$ cat config.mk
export PLATFORM = ihp-sg13g2
export DESIGN_NAME = matrix_calc_driver_flat
export DESIGN_NICKNAME = d
export VERILOG_FILES = /design/src/rtl/matrix_calc_driver_if.sv /design/src/rtl/matrix_calc_driver.sv /design/src/flat_wrapper.sv
export SDC_FILE = /design/constraint.sdc
export NUM_CORES = 1
export LEC_CHECK = 0
export BUFFER_PORTS_ARGS = -buffer_cell sg13g2_buf_4
export CAP_MARGIN = 20
export CORE_MARGIN = 25
export CORE_UTILIZATION = 50
export DETAILED_ROUTE_END_ITERATION = 7
export GPL_TIMING_DRIVEN = 0
export PLACE_DENSITY_LB_ADDON = 0.08
export SETUP_SLACK_MARGIN = 0.15
export SLEW_MARGIN = 20
export SYNTH_ARGS = -nofsm -noshare
export SYNTH_HDL_FRONTEND = slang
export SYNTH_SLANG_ARGS = --single-unit
$ cat constraint.sdc
create_clock -name clk -period 13.53 [get_ports clk]
set_input_delay 2.706 -clock clk [delete_from_list [all_inputs] [get_ports clk]]
set_output_delay 2.706 -clock clk [all_outputs]
set_load 0.02 [all_outputs]
$ cat src/rtl/matrix_calc_driver_if.sv
// matrix_calc_driver_if: byte-serial link between matrix_calc_driver and the matrix calculator.
interface matrix_calc_driver_if;
    logic [7:0] calc_data_in;
    logic       calc_enter;
    logic       calc_sw;
    logic [1:0] calc_operation;
    logic       calc_rst;
    logic [5:0] calc_data_out;
    logic       calc_finish;
    logic       calc_error;
    logic [3:0] calc_index;
    modport master (
        output calc_data_in, calc_enter, calc_sw, calc_operation, calc_rst,
        input  calc_data_out, calc_finish, calc_error, calc_index
    );
    modport slave (
        input  calc_data_in, calc_enter, calc_sw, calc_operation, calc_rst,
        output calc_data_out, calc_finish, calc_error, calc_index
    );
endinterface

$ cat src/rtl/matrix_calc_driver.sv
// matrix_calc_driver: loads matrices A and B byte by byte into the calculator and reads back 16 result words.
// Define MATRIX_CALC_DRIVER_TIMEOUT_EN to fault after TIMEOUT_CYCLES of waiting on the calculator.
module matrix_calc_driver #(
    parameter int GAP_CYCLES     = 2,
    parameter int TIMEOUT_CYCLES = 1023
) (
    input  logic                 clk,
    input  logic                 rst,
    input  logic                 start,
    input  logic [31:0]          operand_a,
    input  logic [31:0]          operand_b,
    input  logic [1:0]           op,
    matrix_calc_driver_if.master calc,
    output logic [95:0]          result,
    output logic                 busy,
    output logic                 done,
    output logic                 error,
    output logic [1:0]           err_code
);
    typedef enum logic [3:0] {
        IDLE, CRST, SETTLE, ENT_HI, ENT_LO, WAIT_CALC, CAPTURE, SW_HI, SW_LO, DONE, FAULT
    } state_t;

    localparam logic [3:0] GAP_LAST = 4'(GAP_CYCLES - 1);

    if (GAP_CYCLES < 1 || GAP_CYCLES > 15 || TIMEOUT_CYCLES < 1 || TIMEOUT_CYCLES > 65535) begin : g_bad_param
        $error("matrix_calc_driver: GAP_CYCLES or TIMEOUT_CYCLES out of range");
    end

    state_t      state;
    logic [63:0] ops;
    logic [2:0]  b;
    logic [3:0]  k;
    logic [3:0]  g;
    logic        crst;
    logic        accept;
`ifdef MATRIX_CALC_DRIVER_TIMEOUT_EN
    localparam logic [15:0] WAIT_LAST = 16'(TIMEOUT_CYCLES - 1);
    logic [15:0] wcnt;
`endif

    assign accept = start && (state == IDLE || state == DONE || state == FAULT);
    // The calculator must see reset for as long as our own reset is held, not just from the next edge.
    assign calc.calc_rst = crst | rst;

    always_ff @(posedge clk or posedge rst) begin
        if (rst) begin
            state               <= IDLE;
            ops                 <= '0;
            b                   <= '0;
            k                   <= '0;
            g                   <= '0;
            crst                <= 1'b0;
            result              <= '0;
            busy                <= 1'b0;
            done                <= 1'b0;
            error               <= 1'b0;
            err_code            <= 2'b00;
            calc.calc_enter     <= 1'b0;
            calc.calc_sw        <= 1'b0;
            calc.calc_data_in   <= '0;
            calc.calc_operation <= 2'b00;
`ifdef MATRIX_CALC_DRIVER_TIMEOUT_EN
            wcnt                <= '0;
`endif
        end else if (accept) begin
            state               <= CRST;
            ops                 <= {operand_a, operand_b};
            calc.calc_operation <= op;
            crst                <= 1'b1;
            busy                <= 1'b1;
            done                <= 1'b0;
            error               <= 1'b0;
            err_code            <= 2'b00;
            b                   <= '0;
            k                   <= '0;
        end else begin
            case (state)
                CRST: begin
                    crst  <= 1'b0;
                    state <= SETTLE;
                end
                SETTLE: begin
                    state             <= ENT_HI;
                    calc.calc_enter   <= 1'b1;
                    calc.calc_data_in <= ops[63:56];
                    ops               <= {ops[55:0], 8'h00};
                end
                ENT_HI: begin
                    state           <= ENT_LO;
                    calc.calc_enter <= 1'b0;
                    g               <= '0;
                end
                ENT_LO: begin
                    if (g != GAP_LAST) g <= g + 4'd1;
                    else if (b == 3'd7) begin
                        state <= WAIT_CALC;
`ifdef MATRIX_CALC_DRIVER_TIMEOUT_EN
                        wcnt  <= '0;
`endif
                    end else begin
                        b                 <= b + 3'd1;
                        state             <= ENT_HI;
                        calc.calc_enter   <= 1'b1;
                        calc.calc_data_in <= ops[63:56];
                        ops               <= {ops[55:0], 8'h00};
                    end
                end
                WAIT_CALC: begin
                    if (calc.calc_error) begin
                        state    <= FAULT;
                        error    <= 1'b1;
                        err_code <= 2'b01;
                        busy     <= 1'b0;
                    end else if (calc.calc_finish) begin
                        state <= CAPTURE;
                        k     <= '0;
`ifdef MATRIX_CALC_DRIVER_TIMEOUT_EN
                        wcnt  <= '0;
                    end else if (wcnt == WAIT_LAST) begin
                        state    <= FAULT;
                        error    <= 1'b1;
                        err_code <= 2'b10;
                        busy     <= 1'b0;
                    end else begin
                        wcnt <= wcnt + 16'd1;
`endif
                    end
                end
                CAPTURE: begin
                    if (calc.calc_index == k) begin
                        result[95 - 6 * int'(k) -: 6] <= calc.calc_data_out;
                        if (k == 4'd15) begin
                            state <= DONE;
                            done  <= 1'b1;
                            busy  <= 1'b0;
                        end else begin
                            state        <= SW_HI;
                            calc.calc_sw <= 1'b1;
                        end
`ifdef MATRIX_CALC_DRIVER_TIMEOUT_EN
                    end else if (wcnt == WAIT_LAST) begin
                        state    <= FAULT;
                        error    <= 1'b1;
                        err_code <= 2'b10;
                        busy     <= 1'b0;
                    end else begin
                        wcnt <= wcnt + 16'd1;
`endif
                    end
                end
                SW_HI: begin
                    state        <= SW_LO;
                    calc.calc_sw <= 1'b0;
                    g            <= '0;
                end
                SW_LO: begin
                    if (g != GAP_LAST) g <= g + 4'd1;
                    else begin
                        k     <= k + 4'd1;
                        state <= CAPTURE;
`ifdef MATRIX_CALC_DRIVER_TIMEOUT_EN
                        wcnt  <= '0;
`endif
                    end
                end
                default: ;
            endcase
        end
    end
endmodule

$ cat src/flat_wrapper.sv
// flat-port wrapper written by rule: the top's interface ports become plain ports
module matrix_calc_driver_flat 
#(
    parameter int GAP_CYCLES     = 2,
    parameter int TIMEOUT_CYCLES = 1023
)
  (clk, rst, start, operand_a, operand_b, op, result, busy, done, error, err_code, calc_calc_data_in, calc_calc_enter, calc_calc_sw, calc_calc_operation, calc_calc_rst, calc_calc_data_out, calc_calc_finish, calc_calc_error, calc_calc_index);
  matrix_calc_driver_if calc_i ();
  input  logic clk;
  input  logic rst;
  input  logic start;
  input  logic [31:0] operand_a;
  input  logic [31:0] operand_b;
  input  logic [1:0] op;
  output logic [95:0] result;
  output logic busy;
  output logic done;
  output logic error;
  output logic [1:0] err_code;
  output wire logic [$bits(calc_i.calc_data_in)-1:0] calc_calc_data_in;
  output wire logic [$bits(calc_i.calc_enter)-1:0] calc_calc_enter;
  output wire logic [$bits(calc_i.calc_sw)-1:0] calc_calc_sw;
  output wire logic [$bits(calc_i.calc_operation)-1:0] calc_calc_operation;
  output wire logic [$bits(calc_i.calc_rst)-1:0] calc_calc_rst;
  input wire logic [$bits(calc_i.calc_data_out)-1:0] calc_calc_data_out;
  input wire logic [$bits(calc_i.calc_finish)-1:0] calc_calc_finish;
  input wire logic [$bits(calc_i.calc_error)-1:0] calc_calc_error;
  input wire logic [$bits(calc_i.calc_index)-1:0] calc_calc_index;
  assign calc_calc_data_in = calc_i.calc_data_in;
  assign calc_calc_enter = calc_i.calc_enter;
  assign calc_calc_sw = calc_i.calc_sw;
  assign calc_calc_operation = calc_i.calc_operation;
  assign calc_calc_rst = calc_i.calc_rst;
  assign calc_i.calc_data_out = calc_calc_data_out;
  assign calc_i.calc_finish = calc_calc_finish;
  assign calc_i.calc_error = calc_calc_error;
  assign calc_i.calc_index = calc_calc_index;
  matrix_calc_driver #(.GAP_CYCLES(GAP_CYCLES), .TIMEOUT_CYCLES(TIMEOUT_CYCLES)) u_core (.clk(clk), .rst(rst), .start(start), .operand_a(operand_a), .operand_b(operand_b), .op(op), .calc(calc_i), .result(result), .busy(busy), .done(done), .error(error), .err_code(err_code));
endmodule
======== Yosys cells after proc, flatten, opt, wreduce, memory -nomap -nowiden ========
Cells that the tools add are included.
storage, ports and cells
  word-level logic and storage cells ...... 139
  input port bits ......................... 81
  output and inout bits ................... 114
  register bits after elaboration ......... 193
cells by class
  equality and inequality tests ........... 30
  muxes and demuxes ....................... 51
  shift operators ......................... 2
  bitwise operators ....................... 2
  reductions and logical operators ........ 33
  add/sub/neg operators ................... 5
  $mul .................................... 1
operator list
  kind                      number
  $mux 64                   3
  $pmux 64 s2               1
  $shift 6x33->101 const A  1
  $shiftx 6x33->101         1
  $bwmux 96                 1
  $mux 4                    12
  $neg 32->33               1
  $pmux 4 s8                1
  $sub 8x32->32 const A     1
  $reduce_and 4->1          5
  $reduce_bool 2->1         10
  $ne 3x2->1 const B        6
  $mux 1                    17
  $eq 4x3->1 const B        4
  $eq 4x4->1 const B        4
  $mux 8                    2
  $pmux 4 s2                2
  $pmux 8 s2                1
  $mux 3                    5
  $reduce_and 3->1          5
  $reduce_bool 3->1         4
  $reduce_bool 9->1         1
  $add 4x1->4 const B       2
  $eq 4x2->1 const B        2
  other kinds (21)          32

======== Depth between registers and ports, before layout ========
Gate-level depths: netlist of the first run.
  word-level depth ........................ 6
  depth in mapped cells ................... 9
  mapped depth without buffers ............ 5

======== Worst setup path before layout of the first run ========
Ideal clock, no wire load.
  path type ............................... input -> output
  start point ............................. in rst
  end point ............................... out calc_calc_rst
  data arrival time ....................... 6.125 ns
  data required time ...................... 10.824 ns
  stages on the path ...................... 2
  setup slack ............................. 4.699 ns
  path buffers ............................ 0
  cells stage by stage .................... inv_1 -> nand2_1
between the ends
  cells in the longest elaborated chain, start to end .. 1
ends and longest elaborated chain
  item         line                      text
  from (decl)  flat_wrapper.sv:10        input logic rst;
  $or 1x1->1   matrix_calc_driver.sv:44  assign calc.calc_rst = crst | rst;
  to (decl)    flat_wrapper.sv:24        output wire logic [$bits(calc_i.calc_rst)-1:0] calc_calc_rst;
No other way between the ends.

======== Worst setup path in the final report of the first run ========
Same ends and word-level chain as after synthesis.

==> flow_summary.json, run 1 <==
{
  "status": "finished, violations left",
  "violations": "fanout limit",
  "ys_warn_count": 1,
  "drc": 0,
  "nFillCells": 1564,
  "cts_max_level": 5,
  "cts_buffers": 49,
  "end_kind": "primary output",
  "grt_usage": 0.0943,
  "synth_cell_types": 37,
  "synth.ff_latch_count": 191,
  "synth_ff_type": "dfrbpq_1",
  "p_int_mw": 1.61,
  "vdd_drop_max_uv": 919,
  "finalHoldViolCount": 0,
  "wl_microns": 39700,
  "root_buffer": "buf_8",
  "crit_required_ps": 10820,
  "path_class": "input pin to primary output",
  "hp-class": "register to register",
  "cts_setup_buffers": 0,
  "max_freq_ghz": 0.157,
  "fin_ws_ps": 7140,
  "yosysTopAreaCell": "dfrbpq_1",
  "ant_nets": 0,
  "die_height_microns": 236,
  "coreArea_sq_mm": 0.0336,
  "syn_area_sq_mm": 0.0173,
  "pwr-share-clk": 0.253,
  "drv_fanout": 1,
  "cts_hold_buf": 0,
  "layout.cells.non_filler": 1140,
  "die_area_sq_mm": 0.0557,
  "portBuffers": 189,
  "seq_area_sq_mm": 0.00936,
  "initial_utilization": 0.514,
  "synth_top_area_share": 0.541,
  "antenna_found_initial": 0,
  "finalInstanceArea_sq_mm": 0.0221,
  "rows": 48,
  "worst_pin_slew_ps": 360,
  "clock_latency_ps": 380,
  "wl_per_cell_microns": 34.8,
  "p_seq_frac": 0.472,
  "synth_nets": 911,
  "finalWeightedCongestion": 0.550,
  "multi_input_comb_area_sq_mm": 0.00680,
  "min_period_ps": 6390,
  "slew-limit-headroom": 0.856,
  "cts_buffer_depth": 3,
  "place_area_sq_mm": 0.0205,
  "first_global_vias": 7552,
  "nWellTaps": 0,
  "drt_iter0_drc": 420,
  "rsz0062_at_grt": "false",
  "nets": 1222,
  "p_per_area_mw_per_mm2": 94.3,
  "cp-start-kind": "input pin",
  "dp_hpwl_microns": 31500,
  "swShare": 0.225,
  "grt_pass1_wl_microns": 58300,
  "power_switching_mw": 0.467,
  "clk_pin_slew_ps": 30,
  "setup_viol": 0,
  "cts_sinks": 191,
  "drive_gt1_frac": 0.263,
  "grt_max_degree": 17,
  "synth.area.top_cells": "dfrbpq_1 54%, mux2_1 21%, o21ai_1 2.6%",
  "setup_tns_ps": 0,
  "ys_top_cells_by_count": "198 x mux2_1, 191 x dfrbpq_1, 55 x nand2_1",
  "report.final.slew_viol_count": 0,
  "synthMostInstantiatedCell": "mux2_1",
  "ios": 195,
  "die_w_microns": 236,
  "postSynthCellCount": 830,
  "critPathArrivalTime_ps": 3680,
  "grt-ovfl-total": 0,
  "pre_cts_ws_ps": 7100,
  "ys_seq_area_frac": 0.541,
  "cellLeakagePower_nw": 915,
  "cap_viol_max_count": 0,
  "syn_avg_cell_area_sq_um": 20.8,
  "fin_crit_sh": 0.472,
  "cts_resized": 0,
  "vias_per_cell": 6.21,
  "skew_ps": 25.8,
  "via_count": 7075,
  "path_max_fanout": 8,
  "dr.pass1.iters": 5,
  "hold_ws_ps": 287,
  "cts_tree": "built",
  "syn_to_final_growth_pct": 27.6,
  "antennaDiodeCount": 0,
  "combinationalPowerShare": 0.275,
  "place_inst": 1090
}
==> metal layers <==
layer,global-route usage,vias to the layer above,routed length (microns)
Metal1,-,3649,-
Metal2,0.222,3261,19700
Metal3,0.161,160,19000
Metal4,0,5,890
Metal5,0,-,35
==> metrics by stage <==
stage / utilization / power [mW]
floorplan: - / 1.40
global placement: 0.596 / 1.54
detailed placement: 0.611 / 1.56
CTS: 0.656 / 2.09
global route: 0.656 / 2.16
finish: 0.656 / 2.08
==> state kept, by name (all words and copies together) (netlist names), 2 cells and up <==
name                        flops
u_core.k                        4
u_core.state                    4
u_core.b                        3
u_core.calc.calc_operation      2
u_core.g                        4
u_core.result                  96
u_core.calc.calc_data_in        8
u_core.ops                     64
==> critical path: stages <==
cell and delay [ps]:
buf_4 60, inv_1 30, buf_1 220, buf_1 230
buf_1 240, nand2_1 100, buf_4 100
==> path summary, 6_finish.rpt <==
check                                  startpoint           endpoint  slack [ps]  cells after the start
min in group asynchronous                     rst     u_core.ops[59]        2970                      4
worst max-delay path                          rst      calc_calc_rst        7140                      7
max in group asynchronous                     rst  u_core.result[79]        9980                      6
worst max register to register    u_core.state[1]     u_core.ops[12]       11360                     11
worst min-delay path            u_core.result[76]  u_core.result[76]         290                      2
worst min register to register  u_core.result[76]  u_core.result[76]         290                      2
==> power by group through the flow <==
stage          logic, mW  clock network (mW)  registers (mW)
6_report           0.572               0.527           0.982
5_1_grt            0.615               0.557           0.992
4_1_cts            0.574               0.531           0.983
3_5_place_dp       0.571                   0           0.990
3_3_place_gp       0.539                   0           0.998
2_1_floorplan      0.403                   0           0.999
==> final cells by class <==
type,count,area share
Timing Repair Buffer,260,0.148
Tie cell,1,0.000329
Clock inverter,1,0.000247
Inverter,24,0.00609
Clock buffer,49,0.0682
Sequential cell,191,0.424
Buffer,73,0.0448
Multi-Input combinational cell,541,0.308
==> kinds of logic after synthesis <==
group,share of synthesized area
XOR/XNOR,0.00756
other,0.000420
AND/OR/NAND/NOR,0.120
buffers and inverters,0.0650
flip-flops,0.541
multiplexers,0.208
AO/OA/AOI/OAI,0.0579
==> cells in the final DEF, fill, tap and decap left out, types with 3 or more instances in the layout <==
cell type / Yosys / routed
buf_4: 15 / 204
mux2_1: 198 / 198
dfrbpq_1: 191 / 191
buf_1: 25 / 96
nand2_1: 55 / 55
o21ai_1: 49 / 49
buf_8: 15 / 48
nor2_1: 48 / 48
and2_1: 25 / 25
inv_1: 22 / 23
nand3_1: 22 / 22
a21oi_1: 18 / 18
buf_16: 2 / 18
buf_2: 16 / 16
nor2b_1: 16 / 16
a22oi_1: 16 / 16
a21o_1: 15 / 15
nand2b_1: 14 / 14
nor3_1: 14 / 14
nand4_1: 12 / 12
or2_1: 5 / 5
xor2_1: 5 / 5
nor4_2: 4 / 4
xnor2_1: 4 / 4
nor2b_2: 3 / 3
or4_1: 3 / 3
nand3b_1: 3 / 3
No activity file was read; power rests on OpenSTA's default activity.
==> run 2: changes to the inputs <==
==> constraint.sdc (replaced) <==
create_clock -name clk -period 5.83 [get_ports clk]
set_input_delay 1.166 -clock clk [delete_from_list [all_inputs] [get_ports clk]]
set_output_delay 1.166 -clock clk [all_outputs]
set_load 0.02 [all_outputs]
==> run 2 against run 1 <==
Compared with the run above:
- the flow still finishes with violations (fanout limit)
- cell area hardly changed
- power is 130% higher
- core utilization hardly changed
- global-route usage hardly changed
- die area stayed put
- sequential power is 130% higher
- clock power is 130% higher
- critical endpoint unchanged
- largest power group unchanged
==> flow_summary.json, run 2 (synthesized netlist as in run 1, its figures left out) <==
{
  "clock_latency_ps": 370,
  "cts_buffers": 49,
  "place_area_sq_mm": 0.0206,
  "wl_microns": 39600,
  "root_buffer": "buf_8",
  "initial_utilization": 0.514,
  "wl_metal2_microns": 19800,
  "die_height_microns": 236,
  "path_cells": "buf_4, inv_2, buf_1, buf_1, buf_1, nand2_1, buf_4",
  "portBuffers": 189,
  "final_common_cell": "buf_4",
  "cpPeakStageDelay_ps": 250,
  "clk_pin_slew_ps": 30,
  "via_count": 7052,
  "slew-limit-headroom": 0.852,
  "cts_buffer_depth": 3,
  "min_period_ps": 3270,
  "cap_viol_max_count": 0,
  "grt_pass1_wl_microns": 58000,
  "skew_ps": 8.29,
  "cts_tree": "built",
  "reg_top3": "u_core.result: 96 flops, u_core.ops: 64 flops, u_core.calc.calc_data_in: 8 flops",
  "finalInstanceArea_sq_mm": 0.0221,
  "worst_pin_slew_ps": 372,
  "coreArea_sq_mm": 0.0336,
  "r2r_start": "u_core.state[1]",
  "path_class": "input pin to primary output",
  "finalHoldViolCount": 0,
  "vdd_drop_max_uv": 2680,
  "path_max_fanout": 8,
  "hp-class": "register to register",
  "cellLeakagePower_nw": 912,
  "cts_max_level": 5,
  "grt_max_degree": 17,
  "drive_gt1_frac": 0.264,
  "drc": 0,
  "crit_required_ps": 4660,
  "route.metal3.wl_microns": 19000,
  "wl_per_cell_microns": 34.7,
  "fin_ws_ps": 2560,
  "cts_setup_buffers": 0,
  "path_common_cell": "buf_1",
  "largest_reg_flops": 96,
  "p_per_area_mw_per_mm2": 219,
  "critPathArrivalTime_ps": 2100,
  "fin_crit_sh": 0.561,
  "crit_family": "buffers and inverters",
  "dp_hpwl_microns": 31600,
  "ios": 195,
  "rsz0062_at_grt": "false",
  "critical_path_buf_inv_count": 6,
  "dr.pass1.iters": 4,
  "setup_tns_ps": 0,
  "report.final.slew_viol_count": 0,
  "grt_usage": 0.0940,
  "finalWeightedCongestion": 0.556,
  "grt-ovfl-total": 0,
  "cts_hold_buf": 0,
  "cp-start-kind": "input pin",
  "setup_viol": 0,
  "antenna_found_initial": 0,
  "cts_sinks": 191,
  "die_area_sq_mm": 0.0557,
  "min_from": "u_core.result[49]",
  "wl_metal4_microns": 857,
  "end_kind": "primary output",
  "nets": 1224,
  "topRoutingLayerUsed": "Metal5",
  "rows": 48,
  "crit_slowest_cell": "buf_1",
  "syn_to_final_growth_pct": 27.7,
  "nWellTaps": 0,
  "first_global_vias": 7539,
  "ant_nets": 0,
  "worstSetupStartpoint": "rst",
  "antennaDiodeCount": 0,
  "pre_cts_ws_ps": 2540,
  "status": "finished, violations left",
  "cts_resized": 0,
  "drv_fanout": 1,
  "reg2reg_slack_ps": 3610,
  "final_cell_mix": "204 x buf_4, 198 x mux2_1, 191 x dfrbpq_1, 98 x buf_1, 55 x nand2_1",
  "hold_ws_ps": 285,
  "nFillCells": 1575,
  "die_w_microns": 236,
  "vias_per_cell": 6.18,
  "violations": "fanout limit",
  "largest-register": "u_core.result",
  "drt_iter0_drc": 400,
  "max_freq_ghz": 0.306
}
==> run 2: changes by cell type in the layout (fill, tap and decap cells not counted), sizes merged <==
| cell | before | now |
|---|---|---|
| buf | 382 | 384 |
==> run 2: power breakdown <==
part	total (mW)	switching (mW)	internal, mW
combinational	1.33	0.587	0.745
clock	1.22	0.405	0.815
sequential	2.28	0.0937	2.18
==> run 2: stage by stage <==
stage / utilization / total power [mW] / std cells
2_1_floorplan: - / 3.24 / 830
3_3_place_gp: 0.596 / 3.55 / 1019
3_5_place_dp: 0.612 / 3.63 / 1092
4_1_cts: 0.657 / 4.85 / 1142
5_1_grt: 0.657 / 5.02 / 1142
6_report: 0.657 / 4.83 / 1142
==> run 2: metal layers <==
metal / global-route usage / vias up
Metal5: 0 / -
Metal4: 0.000237 / 8
Metal3: 0.162 / 146
Metal2: 0.219 / 3248
Metal1: - / 3650
==> run 2: worst paths after layout <==
kind                                          end  cells after the start
worst min register to register  u_core.result[49]                      2
worst min-delay path            u_core.result[49]                      2
max in group asynchronous       u_core.result[23]                      7
worst max-delay path                calc_calc_rst                      7
min in group asynchronous         u_core.state[1]                      4
worst max register to register     u_core.ops[59]                     11
==> run 2: worst reg2reg max path, delay by kind of cell (launching register included) <==
family	cells	stage delay (ps)
compound gates	3	370
buf+inv	6	1160
mux	1	240
simple gates	1	120
flops	1	210
==> run 2: layout make-up <==
type	count	area, sq um	area share
Timing Repair Buffer	262	3270	0.148
Tie cell	1	7.26	0.000329
Inverter	24	136	0.00617
Multi-Input combinational cell	541	6800	0.308
Clock inverter	1	5.44	0.000247
Buffer	73	989	0.0448
Sequential cell	191	9360	0.424
Clock buffer	49	1500	0.0682
